`src/rtl/sata_dbg_probe.sv`:
```
// sata_dbg_probe: registers SATA link Rx/Tx dwords and status, detects a
// selectable link primitive event, qualifies it with an armed trigger FSM
// that has a holdoff window, and packs a 128-bit word for the ILA TRIG0.
// Ports:
//   clk, rst_n                  link clock, async active-low reset
//   rx_data/rx_charisk          received dword and K-flags
//   tx_data/tx_charisk          transmitted dword and K-flags
//   link_up, phy_ready          link status
//   arm, disarm, trig_sel       trigger control and event select
//   trig0, trig_event, event_cnt  probe word, fire pulse, fire count
module sata_dbg_probe #(
    parameter int unsigned C_HOLDOFF = 16
) (
    input  logic         clk,
    input  logic         rst_n,
    input  logic [31:0]  rx_data,
    input  logic [3:0]   rx_charisk,
    input  logic [31:0]  tx_data,
    input  logic [3:0]   tx_charisk,
    input  logic         link_up,
    input  logic         phy_ready,
    input  logic         arm,
    input  logic         disarm,
    input  logic [1:0]   trig_sel,
    output logic [127:0] trig0,
    output logic         trig_event,
    output logic [15:0]  event_cnt
);

    localparam logic [31:0] SOF  = 32'h3737B57C;
    localparam logic [31:0] EOF  = 32'hD5D5B57C;
    localparam logic [31:0] RERR = 32'h5656B57C;
    localparam logic [7:0]  HOLD_LOAD = 8'(C_HOLDOFF - 1);

    typedef enum logic [1:0] {
        S_IDLE  = 2'd0,
        S_ARMED = 2'd1,
        S_FIRED = 2'd2,
        S_HOLD  = 2'd3
    } state_t;

    // stage 1
    logic [31:0] rx_data_q, tx_data_q;
    logic [3:0]  rx_k_q, tx_k_q;
    logic        link_up_q, link_up_prev_q, phy_ready_q;
    logic        arm_q, disarm_q;
    logic [1:0]  sel_q;

    // control / stage 2
    state_t       state_q, state_d;
    logic [7:0]   hold_q, hold_d;
    logic [15:0]  cnt_q, cnt_d;
    logic [31:0]  ts_q;
    logic [127:0] trig0_q, trig0_d;
    logic         ev_q;
    logic         fire;
    logic         raw_hit;
    logic         is_prim;

    always_ff @(posedge clk or negedge rst_n) begin
        if (!rst_n) begin
            rx_data_q      <= '0;
            tx_data_q      <= '0;
            rx_k_q         <= '0;
            tx_k_q         <= '0;
            link_up_q      <= 1'b0;
            link_up_prev_q <= 1'b0;
            phy_ready_q    <= 1'b0;
            arm_q          <= 1'b0;
            disarm_q       <= 1'b0;
            sel_q          <= '0;
        end else begin
            rx_data_q      <= rx_data;
            tx_data_q      <= tx_data;
            rx_k_q         <= rx_charisk;
            tx_k_q         <= tx_charisk;
            link_up_q      <= link_up;
            link_up_prev_q <= link_up_q;
            phy_ready_q    <= phy_ready;
            arm_q          <= arm;
            disarm_q       <= disarm;
            sel_q          <= trig_sel;
        end
    end

    // primitives carry a single K28.3 in byte 0
    assign is_prim = (rx_k_q == 4'b0001);

    always_comb begin
        raw_hit = 1'b0;
        unique case (sel_q)
            2'd0: raw_hit = is_prim && (rx_data_q == SOF);
            2'd1: raw_hit = is_prim && (rx_data_q == EOF);
            2'd2: raw_hit = is_prim && (rx_data_q == RERR);
            2'd3: raw_hit = link_up_prev_q && !link_up_q;
        endcase
    end

    // holdoff is loaded on the fire edge and also counts during FIRED,
    // so the next fire can come C_HOLDOFF+1 cycles after the last one
    always_comb begin
        state_d = state_q;
        hold_d  = hold_q;
        fire    = 1'b0;
        if (disarm_q) begin
            state_d = S_IDLE;
            hold_d  = '0;
        end else begin
            unique case (state_q)
                S_IDLE: begin
                    if (arm_q) state_d = S_ARMED;
                end
                S_ARMED: begin
                    if (raw_hit) begin
                        state_d = S_FIRED;
                        hold_d  = HOLD_LOAD;
                        fire    = 1'b1;
                    end
                end
                S_FIRED: begin
                    state_d = S_HOLD;
                    hold_d  = (hold_q == 8'd0) ? 8'd0 : hold_q - 8'd1;
                end
                S_HOLD: begin
                    if (hold_q == 8'd0) state_d = S_ARMED;
                    else                hold_d  = hold_q - 8'd1;
                end
            endcase
        end
    end

    always_comb begin
        cnt_d = cnt_q;
        if (fire && (cnt_q != 16'hFFFF)) cnt_d = cnt_q + 16'd1;
    end

    assign trig0_d = {ts_q, cnt_d, 3'b000, state_d, fire,
                      phy_ready_q, link_up_q, tx_k_q, rx_k_q,
                      tx_data_q, rx_data_q};

    always_ff @(posedge clk or negedge rst_n) begin
        if (!rst_n) begin
            state_q <= S_IDLE;
            hold_q  <= '0;
            cnt_q   <= '0;
            ts_q    <= '0;
            trig0_q <= '0;
            ev_q    <= 1'b0;
        end else begin
            state_q <= state_d;
            hold_q  <= hold_d;
            cnt_q   <= cnt_d;
            ts_q    <= ts_q + 32'd1;
            trig0_q <= trig0_d;
            ev_q    <= fire;
        end
    end

    assign trig0      = trig0_q;
    assign trig_event = ev_q;
    assign event_cnt  = cnt_q;

endmodule
```
`config.mk`:
```
export PLATFORM = ihp-sg13g2
export DESIGN_NAME = sata_dbg_probe
export DESIGN_NICKNAME = d
export VERILOG_FILES = /design/src/rtl/sata_dbg_probe.sv
export SDC_FILE = /design/constraint.sdc
export NUM_CORES = 1
export LEC_CHECK = 0
export BUFFER_PORTS_ARGS = -buffer_cell sg13g2_buf_2
export CORE_ASPECT_RATIO = 1.5
export CORE_MARGIN = 20
export CORE_UTILIZATION = 53
export DETAILED_ROUTE_END_ITERATION = 16
export PLACE_DENSITY = 0.81
export SYNTH_ARGS = -nofsm -noshare
export SYNTH_HDL_FRONTEND = slang
export SYNTH_SLANG_ARGS = --single-unit
```
`constraint.sdc`:
```
create_clock -name clk -period 2.4 [get_ports clk]
set_clock_uncertainty 0.15 [all_clocks]
set_input_delay 0 -clock clk [delete_from_list [all_inputs] [get_ports clk]]
set_output_delay 0 -clock clk [all_outputs]
set_load 0.03 [all_outputs]
```
==> results of run 1 <==
## cell type report
type / instances / area share
Clock buffer: 42 / 0.08736
Inverter: 15 / 0.004173
Multi-Input combinational cell: 202 / 0.1120
Sequential cell: 243 / 0.6085
Tie cell: 3 / 0.001113
Timing Repair Buffer: 347 / 0.1869
## Yosys cell counts (3+ instances only)
library cell | n | area (µm²)
and4_1 | 6 | 87.09
buf_1 | 24 | 174.2
xor2_1 | 7 | 101.6
or2_1 | 3 | 27.22
nor2_1 | 12 | 87.09
nor3_1 | 15 | 136.1
nor2b_1 | 4 | 36.29
a22oi_1 | 3 | 32.55
nand2_1 | 23 | 166.9
and2_1 | 8 | 72.58
nand3_1 | 23 | 208.7
o21ai_1 | 6 | 54.43
a21oi_1 | 8 | 72.58
nor4_1 | 8 | 87.09
inv_1 | 15 | 81.65
nand2b_1 | 4 | 36.29
nand4_1 | 19 | 206.8
xnor2_1 | 39 | 566.1
dfrbpq_1 | 243 | 11900
## logic make-up after synthesis
group | Yosys count
AND/OR/NAND/NOR | 134
XOR/XNOR | 46
AO/OA/AOI/OAI | 21
flip-flops | 243
other | 1
multiplexers | 1
buffers and inverters | 42
## critical path, delay by kind of cell (launching register included)
kind / cells / cell delay [ps]
AO/OA/AOI/OAI: 1 / 240
buffers and inverters: 2 / 370
flip-flops: 1 / 220
AND/OR/NAND/NOR: 4 / 870
XOR/XNOR: 1 / 120
## report_power, final
group / switching (mW) / total [mW] / internal, mW
Combinational: 0.178 / 0.330 / 0.151
Clock: 1.12 / 3.39 / 2.27
Sequential: 0.0310 / 5.54 / 5.51
## path summary, 6_finish.rpt
check	from	to	slack [ps]
min in group asynchronous	rst_n	trig0[52]	150
hold reg to reg	tx_data_q[8]	trig0[40]	40
setup reg to reg	sel_q[1]	event_cnt[5]	300
setup / recovery	sel_q[1]	event_cnt[5]	300
hold / removal	tx_data[21]	tx_data_q[21]	30
max in group asynchronous	rst_n	trig0[72]	1130
## sequential cells by signal, indices dropped and copies added, names as in the netlist
signal       flops
phy_ready_q      1
state_q          1
arm_q            1
rx_k_q           4
link_up_q        1
trig0          109
hold_q           8
event_cnt       15
tx_data_q       32
sel_q            2
rx_data_q       32
disarm_q         1
tx_k_q           4
ts_q            32
## repair_timing
item	in CTS	in global routing
resized for setup	0	0
hold buffers	79	1
endpoints found under the hold margin	88	1
## stage by stage
stage	setup slack, ps	hold WS (ps)
final	297.2	32.78
after global routing	165.7	5.325
after CTS	469.4	9.484
after detailed placement	487.5	-58.95
after global placement	643.1	-58.37
after floorplan	826.7	-117.8
## per-layer routing
layer	wire, µm	vias up
Metal5	0	-
Metal4	627	0
Metal3	11820	104
Metal2	17040	2523
Metal1	-	2565
==> flow_metrics.py, run 1 <==
metrics = {
    "logic_synthesis": {
        "synth-xor-area-share": 0.04632,
        "synth_comb_area_leader": "simple AND/OR/NAND/NOR gates",
        "ys.flop_type": "dfrbpq_1",
        "synth_cells": 488,
        "synth_simple_gate_area_frac": 0.08962,
        "netlist_area_um2": 14420,
        "muxShareOfSynthArea": 0.001259,
        "avgSynthCellArea_um2": 29.54,
        "yosysWarnings": 1,
        "synth_seq_cells": 243,
        "synth.distinct_cells": 31,
        "ys_seq_area_frac": 0.8258,
        "synth_compound_area_frac": 0.01484,
    },
    "power_and_ir_drop": {
        "power_mw": 9.262,
        "power_leakage_nw": 634.6,
        "ir_drop_uv": 3909,
        "power_density_nw_per_um2": 473.4,
    },
    "timing": {
        "setup_viol": 0,
        "tns_ps": 0,
        "post-route-period-util": 0.8762,
        "slew_headroom": 0.7840,
        "min_period_ps": 2103,
        "rsz0062_at_grt": "no",
        "tightest_slew_ps": 541.7,
        "hold_viol": 0,
        "drv_slew": 0,
        "fmax_mhz": 475.6,
        "drv_fanout": 0,
    },
    "global_routing": {
        "busiest_layer": "Metal2",
        "grt_use_total": 0.09380,
        "grt_pass1_wl_mm": 44.09,
        "grtUsagemetal4": 0.0007518,
        "grt_pass1_vias": 5299,
        "use_metal2": 0.2624,
        "grt_max_degree": 9,
        "grt.overflow.total": 0,
        "grt_use_metal3": 0.1288,
        "antenna_found_initial": 0,
    },
    "cts": {
        "htreeDepth": 3,
        "numClockSinks": 243,
        "worstSkewPairLatency_ps": 280,
        "cts_setup_buffers": 0,
        "numCtsBuffers": 40,
        "cts_tree": "done",
        "clock_path_buffers": 3,
        "path_clk_slew_ps": 30,
        "cts_root_buffer": "buf_8",
    },
    "hold_path": {
        "min_path_cells": 2,
        "hold_class": "in -> reg",
    },
    "floorplan": {
        "die_x_um": 174.7,
        "rows": 52,
        "taps": 0,
        "io-pin-count": 225,
        "die_h_um": 242.0,
        "die-area_um2": 42260,
        "start_util": 0.5457,
        "core-area_um2": 26420,
    },
    "finish": {
        "multiInputGateArea_um2": 2192,
        "final_cell_mix": "dfrbpq_1, buf_2, dlygate4sd3_1",
        "stdcell_count": 852,
        "syn_to_final_growth_pct": 35.72,
        "final_core_util": 0.7406,
        "stdcell_area_um2": 19560,
        "final_nets": 932,
        "final_common_cell": "dfrbpq_1",
        "regArea_um2": 11900,
        "antenna_cells": 0,
        "drive_above_1_share": 0.3204,
        "nFillCells": 896,
    },
    "setup_path": {
        "crit_fanout": 8,
        "path_common_cell": "buf_1",
        "cp_slowest_cell": "nor3_1",
        "endpoint_kind": "flop",
        "cp.arrival_ps": 2110,
        "criticalPathCategory": "reg -> reg",
        "crit_chain": "nand2_1, nor3_1, a221oi_1, nor4_2, buf_1, buf_1, nand4_1, xnor2_1",
        "r2r_cells": 8,
        "startpoint_type": "flop",
        "crit_path_max_incr_delay_ps": 330,
        "required_ps": 2410,
    },
    "routing": {
        "wirelength_mm": 29.49,
        "route.vias.total": 5192,
        "drtIter0Drc": 263,
        "vias_per_cell": 6.094,
        "wire_per_inst_um": 34.61,
        "drt_first_pass_iters": 4,
        "drcViolationCount": 0,
        "ant_nets": 0,
    },
    "placed_design": {
        "gp_congestion": 0.6106,
        "numPortBuffers": 221,
        "dp_hpwl_mm": 20.60,
        "dp_cells": 730,
        "dpl_cell_area_um2": 16550,
    },
    "job": {
        "maxCapViolations": 0,
    },
    "outcome": {
        "outcome": "completed",
    },
}
Note: power is estimated with default switching activity, not from simulation.
==> inputs of run 2 (changes only) <==
CORE_UTILIZATION = 46   (was 53)
PLACE_DENSITY = 0.75   (was 0.81)
clock period = 1.9 ns   (was 2.4 ns; I/O delays follow)
==> run 2 against run 1 <==
Compared with the run above: sequential cell count stayed put; power up 26%; routed wire length fell by 4.5%; die area grew 12%; register-to-register slack lost 150 ps; clock power is 25% higher; critical path depth decreased by 1; global-route usage is 1.5 points lower; critical path type unchanged.
==> flow_metrics.py, run 2 (synthesis results as in run 1) <==
metrics = {
    "outcome": {
        "outcome": "completed",
    },
    "setup_path": {
        "cp.arrival_ps": 1760,
        "required_ps": 1910,
        "cp_slowest_cell": "nor4_2",
        "r2r_start": "sel_q[1]",
        "crit_path_max_incr_delay_ps": 360,
        "crit_buf_inv": 1,
        "rrSetupSlack_ps": 150,
        "path_delay_family": "simple AND/OR/NAND/NOR gates",
        "r2r_cells": 7,
        "timing.rr.end": "event_cnt[1]",
        "startpoint_type": "flop",
        "criticalPathCategory": "reg -> reg",
        "crit_fanout": 7,
        "endpoint_kind": "flop",
        "crit_chain": "nand2_1, nor3_1, a221oi_1, nor4_2, buf_1, nand4_1, xnor2_1",
    },
    "timing": {
        "hold_ws_ps": 35.80,
        "drv_fanout": 0,
        "post-route-period-util": 0.9219,
        "fmax_mhz": 570.9,
        "drv_slew": 0,
        "tns_ps": 0,
        "hold_viol": 0,
        "slew_headroom": 0.8520,
        "setup_viol": 0,
        "rsz0062_at_grt": "no",
        "min_period_ps": 1752,
        "tightest_slew_ps": 371.0,
    },
    "routing": {
        "drt_first_pass_iters": 4,
        "vias_per_cell": 5.739,
        "route.metal4.wl_um": 206,
        "route.vias.total": 4924,
        "wl_metal3_mm": 11.34,
        "ant_nets": 0,
        "wirelength_mm": 28.17,
        "drtIter0Drc": 173,
        "drcViolationCount": 0,
        "wire_per_inst_um": 32.84,
        "topRoutingLayerUsed": "Metal4",
        "metal2Wirelength_mm": 16.63,
    },
    "floorplan": {
        "die-area_um2": 47390,
        "start_util": 0.4729,
        "die_h_um": 256.8,
        "taps": 0,
        "io-pin-count": 225,
        "rows": 56,
        "die_x_um": 184.5,
        "core-area_um2": 30480,
    },
    "finish": {
        "final_cell_mix": "dfrbpq_1, buf_2, dlygate4sd3_1",
        "largest_reg_flops": 109,
        "final_nets": 938,
        "final_common_cell": "dfrbpq_1",
        "stdcell_area_um2": 19610,
        "drive_above_1_share": 0.3147,
        "syn_to_final_growth_pct": 36.02,
        "antenna_cells": 0,
    },
    "hold_path": {
        "hold_class": "in -> reg",
        "worstHoldEndpoint": "tx_k_q[3]",
        "min-delay-start": "tx_charisk[3]",
        "min_path_cells": 2,
    },
    "cts": {
        "clock_path_buffers": 3,
        "cts_setup_buffers": 0,
        "numClockSinks": 243,
        "path_clk_slew_ps": 20,
        "htreeDepth": 3,
        "cts_tree": "done",
        "numCtsBuffers": 40,
        "worstSkewPairLatency_ps": 280,
        "cts_root_buffer": "buf_8",
    },
    "placed_design": {
        "numPortBuffers": 221,
        "dpl_cell_area_um2": 16590,
        "gp_congestion": 0.5929,
        "dp_hpwl_mm": 20.68,
    },
    "global_routing": {
        "antenna_found_initial": 0,
        "grt.overflow.total": 0,
        "grt_use_total": 0.07928,
        "grt_pass1_vias": 5212,
        "grt_max_degree": 9,
        "grt_pass1_wl_mm": 41.88,
    },
    "power_and_ir_drop": {
        "ir_drop_uv": 4874,
        "power_leakage_nw": 870.2,
        "power_density_nw_per_um2": 594.8,
    },
    "job": {
        "maxCapViolations": 0,
    },
}
## run 2: cell count changes in the layout (fill, tap and decap cells not counted)
cell / change
buf_2: -4
buf_4: +1
buf_1: +9
## run 2: how the worst max path moves through the flow
stage,start,to,cells past startpoint
floorplan,ts_q[0],ts_q[31],8
global placement,rx_data_q[27],event_cnt[1],7
detailed placement,rx_data_q[16],event_cnt[1],7
CTS,sel_q[1],event_cnt[5],7
global route,rx_data_q[16],event_cnt[5],7
finish,sel_q[1],event_cnt[1],7
## run 2: cell type report
cell class / instances / area, µm²
multi-input cells: 202 / 2192
flip-flops and latches: 243 / 11900
clock buffers: 42 / 1709
inverters: 15 / 81.65
fillers: 1296 / 10870
tie cells: 3 / 21.77
repair buffers: 353 / 3700
## run 2: repair_timing
item                      in CTS  in global routing
resized for setup              0                  0
hold buffers                  79                  1
hold endpoints to repair      89                  1
## run 2: through the flow
step | util | cells | power (mW) | setup WS (ps)
finish | 0.6433 | 858 | 11.66 | 148.4
global route | 0.6433 | 858 | 11.93 | 41.46
CTS | 0.6427 | 857 | 11.71 | 176.5
detailed placement | 0.5443 | 736 | 7.350 | 193.9
global placement | 0.5443 | 736 | 7.342 | 263.6
floorplan | - | 490 | 7.135 | 326.7
## run 2: where the power goes
group | total (mW) | switching (mW) | internal [mW]
combinational | 0.413 | 0.221 | 0.192
clock | 4.25 | 1.39 | 2.86
sequential | 7.00 | 0.0360 | 6.96
total | 11.7 | 1.64 | 10.0
## run 2: per-layer routing
layer / global-route usage / vias up
Metal5: 0 / -
Metal4: 0.0001896 / 0
Metal3: 0.1104 / 47
Metal2: 0.2189 / 2293
Metal1: - / 2584
